<file path="src/rtl/mux_pkg.sv">
// Shared types and default sizing for the arbitrated N-channel multiplexer.
package mux_pkg;

    typedef enum logic {
        MODE_RR  = 1'b0,
        MODE_FIX = 1'b1
    } mux_mode_e;

    localparam int MUX_N  = 8;
    localparam int MUX_CH = 4;

endpackage

</file>
<file path="src/rtl/rr_pick_n.sv">
// Rotating priority encoder: the first set request at or after ptr (mod ch) wins.
module rr_pick_n #(
    parameter  int ch      = 4,
    localparam int address = $clog2(ch)
) (
    input  logic [ch-1:0]      req,
    input  logic [address-1:0] ptr,
    output logic               found,
    output logic [address-1:0] idx
);

    logic [address-1:0] off;
    logic [address-1:0] cand;

    // Scan from the farthest offset down so the nearest requester is written last.
    always_comb begin
        found = 1'b0;
        idx   = '0;
        off   = '0;
        cand  = '0;
        for (int i = ch - 1; i >= 0; i--) begin
            off  = address'(i);
            cand = ptr + off;
            if (req[cand]) begin
                found = 1'b1;
                idx   = cand;
            end
        end
    end

endmodule

</file>
<file path="src/rtl/muxn_arb_n.sv">
// N-channel arbitrated multiplexer: round-robin or fixed select feeding a
// one-entry output register with valid/ready on every channel and the output.
module muxn_arb_n
    import mux_pkg::*;
#(
    parameter  int n       = MUX_N,
    parameter  int ch      = MUX_CH,
    localparam int address = $clog2(ch)
) (
    input  logic                clk_i,
    input  logic                rst_i,
    input  logic [n-1:0]        data_i [0:ch-1],
    input  logic [ch-1:0]       valid_i,
    output logic [ch-1:0]       ready_o,
    input  logic                mode_i,
    input  logic [address-1:0]  sel_i,
    output logic [n-1:0]        data_o,
    output logic                valid_o,
    input  logic                ready_i,
    output logic [address-1:0]  grant_o
);

    // Handshake: a word moves on any edge where valid and ready are both high on
    // that link; valid never waits on ready, and ready_o may depend on ready_i
    // but nothing registered (valid_o, data_o) does combinationally.

    mux_mode_e          mode;
    logic [address-1:0] ptr;
    logic               rr_found;
    logic [address-1:0] rr_idx;
    logic               win_found;
    logic [address-1:0] win_idx;
    logic               free;
    logic               accept;

    assign mode = mux_mode_e'(mode_i);
    assign free = !valid_o || ready_i;

    rr_pick_n #(.ch(ch)) u_pick (
        .req   (valid_i),
        .ptr   (ptr),
        .found (rr_found),
        .idx   (rr_idx)
    );

    // Fixed mode never falls back to another channel when sel_i is idle.
    always_comb begin
        win_found = 1'b0;
        win_idx   = '0;
        if (mode == MODE_FIX) begin
            win_found = valid_i[sel_i];
            win_idx   = sel_i;
        end else begin
            win_found = rr_found;
            win_idx   = rr_idx;
        end
    end

    assign accept = win_found && free && !rst_i;

    always_comb begin
        ready_o = '0;
        if (accept) begin
            ready_o[win_idx] = 1'b1;
        end
    end

    always_ff @(posedge clk_i) begin
        if (rst_i) begin
            data_o  <= '0;
            valid_o <= 1'b0;
            grant_o <= '0;
            ptr     <= '0;
        end else begin
            if (accept) begin
                data_o  <= data_i[win_idx];
                grant_o <= win_idx;
                valid_o <= 1'b1;
                if (mode == MODE_RR) begin
                    ptr <= win_idx + address'(1);
                end
            end else if (ready_i) begin
                valid_o <= 1'b0;
            end
        end
    end

endmodule

</file>
<file path="config.mk">
export PLATFORM = ihp-sg13g2
export DESIGN_NAME = muxn_arb_n
export DESIGN_NICKNAME = d
export VERILOG_FILES = /design/src/rtl/mux_pkg.sv /design/src/rtl/rr_pick_n.sv /design/src/rtl/muxn_arb_n.sv
export SDC_FILE = /design/constraint.sdc
export NUM_CORES = 1
export LEC_CHECK = 0
export ABC_AREA = 1
export BUFFER_PORTS_ARGS = -buffer_cell sg13g2_buf_4
export CORE_MARGIN = 17
export CORE_UTILIZATION = 51
export CTS_CLUSTER_SIZE = 8
export DETAILED_ROUTE_END_ITERATION = 8
export HOLD_SLACK_MARGIN = 0.02
export PLACE_DENSITY = 0.79
export SYNTH_ARGS = -nofsm -noshare
export SYNTH_HDL_FRONTEND = slang
export SYNTH_SLANG_ARGS = --single-unit
</file>
<file path="constraint.sdc">
create_clock -name clk_i -period 1.75 [get_ports clk_i]
set_input_delay 0.0875 -clock clk_i [delete_from_list [all_inputs] [get_ports clk_i]]
set_output_delay 0.0875 -clock clk_i [all_outputs]
set_load 0.02 [all_outputs]
</file>
* Word-level counts from Yosys, hierarchy flattened
Index checks and enable logic that the tools add are counted.
W data, S select, Z words.
** Word-level totals
- Output and inout bits :: 15
- Register bits :: 13
- Memories :: 0
- Bits in latches :: 0
- RAM bits :: 0
- Bits in read-only memories :: 0
- Word-level logic and storage cells :: 54
- Input bits :: 42
** Cells by class
- Divide/modulo/power cells :: 0
- Bitwise gates (word level) :: 2
- Shift-type cells :: 0
- Reduce and logical (&&, ||, !) cells :: 8
- $add $sub $neg :: 4
- Muxes and demuxes :: 28
- Multiply operators :: 0
- Order comparisons :: 8
- Equality and inequality tests :: 0
** Operators by type and width (count)
- $lt A2 B3 Y1 const B :: 6
- $bmux W8 S2 :: 1
- $mux W8 :: 2
- $mux W1 :: 13
- $bmux W1 S2 :: 5
- $mux W2 :: 5
- $add A2 B1 Y2 const B :: 2
- $add A2 B2 Y2 const B :: 2
- $mux W4 :: 1
- $ge A3 B3 Y1 const B :: 1
- $logic_and A1 B1 Y1 :: 3
- $not A2 Y3 :: 1
- $demux W1 S2 :: 1
- $ge A2 B1 Y1 const B :: 1
- $logic_not A1 Y1 :: 2
- $reduce_and A2 Y1 :: 1
- $reduce_bool A2 Y1 :: 1
- $logic_or A1 B1 Y1 :: 1
- $not A1 Y1 :: 1

* Depth between registers and ports, before layout
Gate-level depths: netlist of the first run.
- Depth after elaboration :: 13
- Depth in mapped cells :: 17
- Depth with buffers taken out :: 15

* Modules after synthesis
Synthesis of the first run repeated with hierarchy kept, for this count alone.
** Second synthesis, totals
- Cell total of the unflattened synthesis :: 204
- Area total of the unflattened synthesis :: 2336.9 µm²
** Modules (own cells, without submodules)
- muxn_arb_n :: instances 1, area an instance 1936.0 µm², seq. area each 636.9 µm², cells each 166
- rr_pick_n :: instances 1, area an instance 401.0 µm², seq. area each 0.0 µm², cells each 38

* Worst setup path after synthesis of the first run
Ideal clock, no wire load.
- Path kind :: reg2reg
- Start :: register ptr[0]
- End :: register data_o[0]
- Library setup time :: 118 ps
- Clock period less this slack :: 1295 ps
- Setup slack :: 455 ps
- Buffers on the path :: 3
- Arrival :: 1177 ps
- Stages on the path, launching flop included :: 16
- Required time :: 1632 ps
- Path through :: dfrbpq_1 > buf_16 > inv_8 > nand2_2 > and2_2 > nand3_1 > nand2_1 > nand2_2 > nand3_1 > buf_4 > nand2_2 > buf_8 > nand3_1 > nand3_1 > nor2b_2 > nor2b_2
** Between the ends
- Longest elaborated chain between the ends :: 12
- Elaborated cells on any way between the ends :: 27
- Classes of those cells :: add/sub: 3; mux: 21; bitwise: 1; reduce/logical: 2
** RTL lines
- start, declared :: RTL line muxn_arb_n.sv:28 : logic [address-1:0] ptr;
- start signal, assigned :: RTL line muxn_arb_n.sv:80 : ptr <= win_idx + address'(1);
- $add A2 B2 Y2 :: RTL line rr_pick_n.sv:23 : cand = ptr + off;
- $bmux W1 S2 :: RTL line rr_pick_n.sv:24 : if (req[cand]) begin
- $mux W1 (not written as such) :: RTL line rr_pick_n.sv:24
- $mux W2 (4 in series) :: RTL line rr_pick_n.sv:24
- $mux W2 :: RTL line muxn_arb_n.sv:50 : if (mode == MODE_FIX) begin
- $not A2 Y3 (not written as such) :: RTL line muxn_arb_n.sv:76 : data_o <= data_i[win_idx];
- $bmux W8 S2 :: RTL line muxn_arb_n.sv:76
- $mux W8 (not written as such) (2 in series) :: RTL line muxn_arb_n.sv:76
- end signal, assigned :: RTL line muxn_arb_n.sv:76
- end, declared :: RTL line muxn_arb_n.sv:17 : output logic [n-1:0] data_o,
Parallel ways exist; a longest one is shown, timed or not. The select of a mux whose other input is x is not followed.
A chain may end at the register's enable or synchronous reset.

* Worst setup path after layout of the first run
- Start :: register ptr[0]
- End :: output ready_o[1]
** Between the ends
- Longest elaborated chain between the ends :: 13
- Elaborated cells on any way between the ends :: 29
- Classes of those cells :: add/sub: 3; order compare: 2; mux: 21; reduce/logical: 3
** RTL lines
- $add A2 B2 Y2 :: RTL line rr_pick_n.sv:23
- $bmux W1 S2 :: RTL line rr_pick_n.sv:24
- $mux W1 (not written as such) :: RTL line rr_pick_n.sv:24
- $mux W2 (4 in series) :: RTL line rr_pick_n.sv:24
- $mux W2 :: RTL line muxn_arb_n.sv:50
- $lt A2 B3 Y1 (not written as such) / $ge A2 B1 Y1 (equally long branches) :: RTL line muxn_arb_n.sv:64 : ready_o[win_idx] = 1'b1;
- $logic_and A1 B1 Y1 (not written as such) :: RTL line muxn_arb_n.sv:64
- $mux W1 (not written as such) :: RTL line muxn_arb_n.sv:64
- $demux W1 S2 :: RTL line muxn_arb_n.sv:64
- $mux W4 (*) :: RTL line muxn_arb_n.sv:63 : if (accept) begin
- end, declared :: RTL line muxn_arb_n.sv:14 : output logic [ch-1:0] ready_o,
Every way passes the cells marked *; elsewhere a longest branch is shown, timed or not. The select of a mux whose other input is x is not followed.

==> flow_results.org, run 1 <==
** Job
- MaxCap Viol Count :: 0

** Critical path
- The worst setup path is launched from a flop.
- STA classifies the critical path endpoint as an output pin.
- In this run the worst path has a maximum fanout of 8.
- The most numerous cell type found on the critical path is nand3_1.
- The critical path goes through inv_8 > nand2_2 > and2_2 > nand3_1 > nand2_1 > nand2_2 > nand3_1 > buf_4 > buf_2 > nand3_1 > nor2_1 > buf_4.
- Largest incremental delay on the critical path :: 0.30 ns
- Cell with the biggest individual delay on the critical path :: dfrbpq_2
- Kind of critical path :: reg -> out
- Startpoint of the most critical register-to-register path :: ptr[0]
- Data required time at the worst endpoint :: around 1.7 ns
- Worst setup path startpoint :: ptr[0]
- Endpoint arrival time on the critical path :: around 1.5 ns

** Route
- After detailed routing, the number of remaining DRC violations is 0.
- Using the TritonRoute via totals, the vias-per-cell ratio works out to 5.549.
- Dividing the detail-routed wire length by the instance count gives around 22 um.
- The detailed router finished its first iteration with about 130 violations.
- Number of nets with antenna violations after routing :: 0
- The final layout contains routed wiring with a total length of 5.560 mm.
- First-pass iteration count of the detailed router :: 4
- The routed layout has 1415 vias.

** Global route
- Summed over all layers, the global routing overflow is 0.
- Number of antenna violations at the first check in global routing :: 0
- Pin count of the biggest net entering global routing :: 9
- GR Layer Usage Metal4 :: 0.4010%
- Vias in the first global route :: 1402
- In this run the most used layer during global routing was Metal2.
- Total Routing Usage GR :: under 10%
- Metal2 Use GR :: between 20 and 25%
- First-pass GRT wire length :: 8.856 mm
- Metal3 usage :: 10.67%

** Die
- Total die area :: 10060 um2
- N_taps :: 0
- The core region is between 4000 and 5000 um2.
- I/O pins :: 57
- DIE WIDTH :: between 100 and 150 um
- After floorplanning, the core was divided into 17 placement rows.
- Vertical extent of the die :: 100.3 um
- Initial core utilization :: 53.03%

** Power
- Clk network pwr share :: 12.7%
- Net load switching power :: 250.8 uW
- The design draws 880.4 uW.
- Pwr/cell area :: between 200 and 300 nW/um2
- Part of the power in registers :: 50.9%
- Net switching share of the total power :: 28.49%
- Combinational Power Share :: 36.4%
- The internal portion of the total power is 629.5 uW.
- Leakage :: 93.26 nW
- Across the VDD grid, the largest voltage drop is 2.056 mV.

** STA
- For the final database, setup skew stands at 0.01909 ns.
- Setup violations remaining at the end of the flow were counted as 0.
- Final critical-path share of the clock period :: 91.82%
- Achievable clock frequency :: 622.3 MHz
- Aggregate negative setup slack :: 0 ns
- The max-fanout violation count is 0.
- The final-report max-slew violation count came to 0.
- The worst path needs 1.607 ns of the cycle, external delays included.
- For the pin with the worst max-slew slack, the measured transition is 0.1885 ns.
- Slew margin rel. :: 92.48%
- The final-report hold violation count is 0.
- Setup repair after global routing left no endpoint under its margin.

** Clock tree
- The longest clock path from root to sink contains 2 buffers.
- CTS Hold Bufs :: 0
- Clock tree from TritonCTS :: built
- Deepest level of the CTS H-tree :: 1
- Clock latency at the later pin of the worst-skew pair :: 0.20 ns
- Cell chosen for the clock root :: buf_2
- The clock drives 13 sinks.
- Number of buffers added by the clock tree synthesis step :: 3
- After clock tree synthesis, the clock-pin slew on the worst setup and hold paths is approximately 0.1 ns.

** Logic synthesis
- The synthesized netlist contains 25 unique library cells.
- In this run, synthesis produced a sequential element count of 13.
- Sequential elements use roughly 28% of the synthesized area.
- Synthesis handed over a netlist of 179 instances.
- Count of yosys warnings during synthesis :: 1
- Netlist Area Pre-Place :: ~2200 um2
- Cell taking the most area after synthesis :: dfrbpq_1
- Area contributors post-synth :: dfrbpq_1 28%, nand3_1 12%, nand2_1 8.1%
- After synthesis, the mean cell area works out to ~13 um2.
- The synthesized design devotes to its leading area cell type 28.42% of total area.

** Final layout
- In the final layout, the share of cells above drive strength 1 is 32.55%.
- Commonest non-fill, non-tap cells in the layout :: 57 x buf_4, 30 x nand3_1, 25 x nand2_1
- At the end of the flow, the number of nets in the layout was 298.
- # fillers :: 216
- Area growth from synthesis to layout :: 37.98%
- The number of antenna diodes in the final layout is 0.
- Most frequent standard cell in the layout excluding fill and tap cells :: buf_4

** Placement
- Input and output buffers added on the ports amount to 56.
- Routability-driven placement finished with a final weighted congestion of 0.5768.
- Once detailed placement completed, the half-perimeter wirelength came to 4.744 mm.

** Worst hold path
- Critical hold path startpoint :: rst_i
- In this run the worst hold path is classified as in -> reg.

** Run status
- Result of the run :: completed
kinds of logic (layout without fill, tap and decap cells):
family          count (synthesis)  count (layout)  share of synthesized area (%)
buf+inv                        22              86                          13.04
other cells                     1              13                         0.3239
compound gates                 20              20                          8.420
flops                          13              13                          28.42
simple gates                  121             121                          48.50
xor+xnor                        2               2                          1.296
power by group through the flow:
stage / Combinational (mW) / Sequential, mW / Clock [mW]
3_3_place_gp: 0.303 / 0.456 / 0
4_1_cts: 0.313 / 0.447 / 0.113
3_5_place_dp: 0.312 / 0.457 / 0
2_1_floorplan: 0.201 / 0.464 / 0
6_report: 0.320 / 0.448 / 0.112
5_1_grt: 0.353 / 0.450 / 0.124
state kept, by name, indices dropped and copies added (netlist names):
name / flops
valid_o: 1
data_o: 8
ptr: 2
grant_o: 2
per-stage QoR:
step | cells | setup WS (ns) | utilization, % | cell area (um2) | hold WS, ns
2_1_floorplan | 191 | 0.4553 | - | 2328 | 0.1402
3_3_place_gp | 249 | 0.2500 | 71.70 | 3030 | 0.2577
3_5_place_dp | 249 | 0.1236 | 71.70 | 3030 | 0.2552
4_1_cts | 253 | 0.03406 | 72.48 | 3063 | 0.03847
5_1_grt | 255 | 0.002891 | 73.16 | 3092 | 0.03065
6_report | 255 | 0.1432 | 73.16 | 3092 | 0.03602
layer usage:
metal	wire length, um	up-vias
Metal1	-	749
Metal2	3154	603
Metal3	2123	63
Metal5	0	-
Metal4	283	0
layout make-up:
| type | count | area, um2 | area share, % |
|---|---|---|---|
| clock buffer | 3 | 27.22 | 0.8803 |
| clock inverter | 1 | 5.443 | 0.1761 |
| inverter | 13 | 85.28 | 2.758 |
| multi-input combinational | 143 | 1305 | 42.19 |
| sequential | 13 | 640.5 | 20.72 |
| tie | 13 | 94.35 | 3.052 |
| timing repair buffer | 69 | 934.4 | 30.22 |
Yosys cell counts:
library cell and count:
a21oi_2 1, a21oi_1 11, nand4_1 13, xnor2_1 1
nand2_1 25, buf_4 3, nor2_1 22, nand3b_1 2
tiehi 1, nand2_2 6, nor2b_1 13, nand3_1 30
and2_2 1, nand2b_2 1, a22oi_1 1, nor3_1 1
inv_1 11, xor2_1 1, buf_8 5, o21ai_1 7
inv_8 1, dfrbpq_1 13, nor2b_2 7, buf_16 1
inv_2 1
repair_timing:
action,in CTS,in global routing
setup buffers,0,2
endpoints found under the setup margin,0,12
gates resized for setup,0,4
final timing paths:
check                           slack [ns]  cells after the start         end
worst min register to register        0.33                      2  grant_o[1]
worst max register to register        0.20                     12   data_o[2]
worst min-delay path                  0.04                      2  grant_o[0]
worst max-delay path                  0.14                     12  ready_o[1]
worst max-delay path: cells and delay by family (launching register included):
| family | cells | cell delay (ns) |
|---|---|---|
| buf+inv | 4 | 0.38 |
| flops | 1 | 0.30 |
| simple gates | 8 | 0.65 |
(Power assumes the default switching activity.)
==> run 2: changes to the inputs <==
- CORE_UTILIZATION: 51 -> 50
- PLACE_DENSITY: 0.79 -> 0.78
- RECOVER_POWER: default -> 100
==> flow_results.org, run 2 (synthesis results as in run 1) <==
** STA
- Of the available clock period, the critical path in the final layout requires 92.08%.
- Largest clock skew in the final design :: 0.02179 ns
- Period minus WS final :: 1.611 ns
- The final-report hold violation count came to 0.
- Measured against its own limit, the worst slew margin works out to between 90% and 100%.
- The final-report max-slew violation count was 0.
- Based on the critical path, the design can be clocked at up to 620.6 MHz.
- Final setup violation count :: 0
- Slew at the pin closest to its max-slew limit :: 0.2068 ns
- Pins over their fanout limit :: 0

** Critical path
- Setup slack on the worst reg-to-reg path comes out at 0.14 ns.
- Endpoint arrival time on the critical path :: 1.67 ns
- Peak fanout along the critical path :: 8
- The critical path is of the reg -> reg type.
- At the worst endpoint, the required time is 1.81 ns.
- The worst setup path is launched from a flop.
- Worst Setup End Kind :: flop

** Route
- After the first detailed-routing iteration, the DRC count stood at ~150.
- Number of nets with antenna violations after routing :: 0
- Wirelength, routed :: 6.054 mm
- Routed length per placed instance :: 23.20 um
- Per-cell via count in the routed design :: 5.747
- Post-route DRC :: 0
- Before antenna repair, the detailed router went through 4 iterations.
- The detailed router placed 1500 vias in this run.

** Placement
- After detailed placement, the design holds a cell count of 248.
- Routability Congestion :: 0.5885
- Placed standard-cell area :: roughly 3000 um2
- Input and output buffers added on the ports amount to 56.
- Once detailed placement completed, the half-perimeter wirelength came to 4.997 mm.

** Final layout
- Final standard cell utilization of the core :: 71.06%
- Number of nets in the layout :: 304
- Commonest non-fill, non-tap cells in the layout :: 42 x buf_4, 30 x nand3_1, 29 x buf_1
- data_o holds more flip-flops than any other register.
- The number of antenna diodes in the final layout is 0.
- Area growth from synthesis to layout :: 34.98%
- Most frequent standard cell in the layout excluding fill and tap cells :: buf_4
- Post-route cell area :: 3025 um2
- The post-route netlist has a little over a quarter of its cells at a drive strength greater than 1.
- Largest regs :: data_o (8), grant_o (2), ptr (2)
- Non-filler instance count after layout :: 261
- The register with the most flip-flops in the layout has 8 of them.

** Die
- I/O pins :: 57
- Area of the core :: around 4300 um2
- Total die area :: 10190 um2
- N_taps :: 0
- Vertical extent of the die :: 100.9 um
- Number of placement rows :: 17
- Initial core utilization :: 52.64%
- DIE WIDTH :: 100.9 um

** Global route
- Total Routing Usage GR :: 8.295%
- First-pass GRT wire length :: 9.540 mm
- Vias in the first global route :: 1480
- Entering global routing, the biggest net connects 9 pins.
- The number of antenna violations at the first check in global routing came to 0.
- Total overflow reported by the global router :: 0

** Clock tree
- TritonCTS created 3 clock buffers.
- After clock tree synthesis, the clock-pin slew on the worst setup and hold paths is 0.10 ns.
- CTS saw 13 sinks.
- Clock tree from TritonCTS :: built
- CTS Hold Bufs :: 0
- Deepest level of the CTS H-tree :: 1
- Cell chosen for the clock root :: buf_2
- The longest clock path from root to sink contains 2 buffers.
- The later pin in the worst-skew pair is clocked with a latency of 0.19 ns.

** Power
- Of the total power, registers draw 51.3%.
- Clk network pwr share :: 12.7%
- In this run switching power makes up 29.25% of total power.
- Internal portion of total power :: 612.9 uW
- Power comes to 866.5 uW.
- In this run the static leakage power is 97.62 nW.
- Maximum VDD drop :: between 2 and 2.5 mV
- Pwr/cell area :: ~290 nW/um2
- Net load switching power :: 253.5 uW
- The share of total power dissipated in combinational logic is a little over a third.

** Run status
- Result of the run :: completed

** Job
- Across the run, the number of max-cap violations was 0.

** Worst hold path
- In this run the worst hold path is classified as in -> reg.
-- run 2: power by group through the flow --
| stage | Sequential, mW | Combinational [mW] | Clock [mW] |
|---|---|---|---|
| finish | 0.444 | 0.312 | 0.110 |
| global route | 0.446 | 0.345 | 0.123 |
| CTS | 0.445 | 0.316 | 0.112 |
| detailed placement | 0.455 | 0.311 | 0 |
| global placement | 0.454 | 0.304 | 0 |
| floorplan | 0.464 | 0.201 | 0 |
-- run 2: worst max-delay path, stage by stage, from the launching register on --
cell and delay (ns):
dfrbpq_2 0.23, buf_8 0.09, inv_8 0.03, nand2_2 0.04, and2_2 0.09, nand3_1 0.06, buf_1 0.09, nand3_1 0.12
nand3_1 0.08, buf_1 0.11, nand2_2 0.12, buf_2 0.14, nor3_1 0.11, nor2_1 0.05, nor2b_1 0.07, nor2b_1 0.05
-- run 2: per-stage QoR --
| step | TNS [ns] | hold WS, ns | setup WS (ns) |
|---|---|---|---|
| 5_1_grt | -0.04409 | 0.03288 | -0.04277 |
| 3_5_place_dp | 0 | 0.2501 | 0.07640 |
| 6_report | 0 | 0.03406 | 0.1386 |
| 3_3_place_gp | 0 | 0.2490 | 0.1995 |
| 2_1_floorplan | 0 | 0.1402 | 0.4553 |
| 4_1_cts | 0 | 0.03235 | 0.02081 |
-- run 2: final timing paths --
path	start	to	depth (start not counted)
worst max-delay path	ptr[0]	data_o[6]	15
worst min-delay path	rst_i	grant_o[1]	2
worst max register to register	ptr[0]	data_o[6]	15
worst min register to register	grant_o[1]	grant_o[1]	2
-- run 2: layer usage --
| metal | up-vias | routed length [um] | global-route usage, % |
|---|---|---|---|
| Metal1 | 763 | - | - |
| Metal2 | 691 | 3191 | 21.83 |
| Metal3 | 46 | 2666 | 12.62 |
| Metal4 | 0 | 197 | 0 |
| Metal5 | - | 0 | 0 |
-- run 2: repair_timing --
action	4_1_cts	5_1_grt
hold endpoints to repair	0	0
setup buffers	2	7
resized for setup	1	5
endpoints found under the setup margin	1	8
pin swaps	0	3
-- run 2: layout make-up --
class / instances / area (um2)
tie cells: 13 / 94.35
multi-input cells: 143 / 1301
repair buffers: 75 / 870.9
flip-flops and latches: 13 / 640.5
inverters: 13 / 85.28
clock buffers: 3 / 27.22
clock inverters: 1 / 5.443
fillers: 209 / 1232
==> run 3: changes to the inputs <==
- ABC_AREA: 1 -> default
- CORE_UTILIZATION: 50 -> 48
- PLACE_DENSITY: 0.78 -> 0.91
==> flow_results.org, run 3 <==
** Die
- I/O pins :: 57
- In this run the standard cell core region covers 3803 um2.
- Total die area :: about 9500 um2
- DIE WIDTH :: 97.42 um
- In this run the core area contains 16 standard-cell rows.
- Initial core utilization :: 50.76%
- N_taps :: 0
- Vertical extent of the die :: 97.42 um

** Route
- The pre-antenna-repair detailed-routing pass consisted of 4 iterations.
- Dividing the detail-routed via count by the number of cells gives 5.697.
- Detailed routing inserted a total of 1145 vias.
- Metal3 Wirelength :: 2.298 mm
- The routed design has 5.166 mm of wire.
- In this run, the number of DRC markers left after iteration 0 of detailed routing was 81.
- For this block, wires on Metal2 add up to 2.648 mm.
- Metal4 layer wire length in the routed design :: 219 um
- After detailed routing, the average wire length per cell comes to 25.70 um.
- Post-route DRC :: 0
- Number of nets with antenna violations after routing :: 0

** STA
- Final critical-path share of the clock period :: about nine tenths
- Static timing analysis puts the maximum clock frequency at 624.4 MHz.
- Max-slew violations :: 0
- Largest clock skew in the final design :: 0.009809 ns
- Setup violations remaining at the end of the flow were counted as 0.
- The final-report hold violation count was 0.
- Pins over their fanout limit :: 0
- In this run the tightest slew margin relative to its limit is between 80% and 90%.
- Setup repair after global routing left no endpoint under its margin.
- Slew at the pin closest to its max-slew limit :: 0.4012 ns
- Aggregate negative setup slack :: 0 ns
- The routed design could run at a clock period as short as between 1.5 and 2 ns.

** Power
- The internal power of the cells totals 618.7 uW.
- Power spread over the standard cell area amounts to a little under 300 nW/um2.
- Clk network pwr share :: 12.8%
- Net switching is between 20% and 30% of the power.
- Maximum VDD drop :: 2.061 mV
- Summed over all nets, the switching power comes to 203.3 uW.
- The share of total power dissipated in combinational logic is about a third.
- Leakage :: 85.92 nW
- Part of the power in registers :: a little under three fifths

** Placement
- Port Buf Inserts :: 56
- Routability Congestion :: 0.5540
- Half-perimeter wire length after detailed placement :: between 4 and 5 mm
- Placed standard-cell area :: 2829 um2

** Logic synthesis
- Among all cell types in the netlist, the one instantiated most often is inv_1.
- Area share of the leading cell type in the synthesized netlist :: 32.99%
- Seq/Total Area, Yosys :: 32.99%
- Cell taking the most area after synthesis :: dfrbpq_1
- For this run, the leading register cell type out of synthesis is dfrbpq_1.
- By area the synthesized netlist is led by dfrbpq_1 33%, mux2_1 10%, mux4_1 7.9%.
- Count of yosys warnings during synthesis :: 1
- Ranked by instance count, the synthesized netlist is headed by 17 x inv_1, 13 x dfrbpq_1, 11 x mux2_1, 9 x a221oi_1, 8 x o21ai_1.
- Netlist Area Pre-Place :: 1931 um2
- The netlist uses 31 different library cells.
- #FFs+latches synth :: 13
- Counting every instance in the synthesized netlist gives ~120.
- Average cell area after synthesis :: 15.57 um2

** Global route
- First-pass GRT wire length :: between 7 and 8 mm
- Entering global routing, the biggest net connects 9 pins.
- Vias in the first global route :: 1184
- Total Routing Usage GR :: 7.745%
- Number of antenna violations at the first check in global routing :: 0
- Total overflow reported by the global router :: 0

** Final layout
- The largest registers in the layout are data_o (8), grant_o (2), ptr (2).
- Diode count :: 0
- Number of flip-flops under the largest register name :: 8
- Ranked by flip-flop count, first place goes to data_o.
- Most frequent standard cell in the layout excluding fill and tap cells :: buf_4
- Relative to the synthesized area, the layout overhead comes to 43.89%.
- Commonest non-fill, non-tap cells in the layout :: 45 x buf_4, 19 x inv_1, 18 x buf_1
- After routing the design area is 2778 um2.
- Number of nets in the layout :: around 240
- Fraction of final layout cells with drive strength greater than 1 :: 28.36%

** Critical path
- Peak fanout along the critical path :: 8
- Kind of critical path :: reg -> out
- Worst Path Buf+Inv :: 4
- In this design, the stage delay of the slowest critical-path cell is 0.25 ns.
- Worst Setup Start Kind :: flop
- Walking the worst path, the cells encountered are buf_1 > o21ai_1 > and3_1 > a221oi_1 > buf_4 > buf_1 > nand2_2 > nor2_2 > buf_4.
- At the worst endpoint, the required time is 1.66 ns.
- The largest individual stage delay along the critical path comes from the cell dfrbpq_2.
- Worst Setup End Kind :: output pin
- Gate family responsible for the most delay along the worst path :: buffers and inverters
- Data arrives at the worst endpoint at 1.51 ns.

** Clock tree
- Clock tree synthesis selected as its root buffer the cell buf_2.
- Clock-pin slew was measured on the worst setup and hold paths at 0.09 ns.
- TritonCTS built the clock tree.
- Deepest level of the CTS H-tree :: 1
- The clock reaches the later pin of the worst-skew pair after 0.18 ns.
- In this run, CTS created clock tree buffers numbering 3.
- CTS saw 13 sinks.
- The clock passes through at most 2 buffers.
- CTS Hold Bufs :: 0

** Job
- MaxCap Viol Count :: 0

** Run status
- The run finished with clean final reports.

** Worst hold path
- Kind of path behind the tightest hold check :: in -> reg
run 3: changes by cell type after synthesis, sizes merged, moves of 5 or more:
| cell | delta |
|---|---|
| nor2b | -13 |
| inv | +6 |
| mux2 | +11 |
| nor2 | -13 |
| nand3 | -29 |
| a21oi | -6 |
| nand4 | -13 |
| nand2 | -21 |
| a21o | +5 |
| a221oi | +9 |
| buf | -6 |
run 3: logic make-up after synthesis:
family | share of synthesized area [%]
muxes | 18.23
AOI/OAI and AO/OA | 17.20
DFF | 32.99
and+or+nand+nor | 23.03
buffers and inverters | 8.177
other | 0.3759
run 3: worst paths after layout:
kind | end | from | depth (start not counted) | slack, ns
worst max-delay path | ready_o[1] | ptr[1] | 9 | 0.15
worst min-delay path | data_o[5] | data_i[21] | 3 | 0.08
worst max register to register | data_o[1] | ptr[1] | 7 | 0.20
worst min register to register | grant_o[0] | grant_o[0] | 2 | 0.33
run 3: power by group through the flow:
stage                     Sequential [mW]  Combinational, mW  Clock [mW]
after floorplan                     0.476              0.143           0
final                               0.452              0.264       0.106
after CTS                           0.453              0.282       0.109
after detailed placement            0.462              0.281           0
after global placement              0.461              0.274           0
after global routing                0.453              0.285       0.119
run 3: timing repair:
item,in CTS,in global routing
setup buffers,0,2
gates resized for setup,0,3
setup endpoints to repair,0,2
run 3: layout make-up:
type	count	area, um2
Timing Repair Buffer	64	792.9
Sequential cell	13	638.7
Multi-Input combinational cell	88	1110
Clock inverter	1	5.443
Clock buffer	3	27.22
Inverter	19	108.9
Fill cell	175	1025
Tie cell	13	94.35
run 3: per-stage QoR:
step           cells  utilization, %  power [mW]  hold slack, ns  setup slack, ns
5_1_grt          201           73.04      0.8568         0.06658          0.02543
2_1_floorplan    136               -      0.6189          0.1964           0.4822
3_3_place_gp     195           74.38      0.7350          0.2631           0.2863
3_5_place_dp     195           74.38      0.7438          0.2699           0.2078
6_report         201           73.04      0.8221         0.08093           0.1483
4_1_cts          199           75.24      0.8441         0.06944         0.004696
run 3: routing by layer:
layer / global-route usage [%] / vias to the layer above / share of wire (%)
Metal4: 0.3163 / 0 / 4.2
Metal5: 0 / - / 0
Metal3: 11.56 / 40 / 44
Metal2: 20.30 / 508 / 51
Metal1: - / 597 / -
run 3: worst min-delay path, cell delays in order:
cell and delay (ns):
buf_4 0.06, inv_1 0.03, a221oi_1 0.06
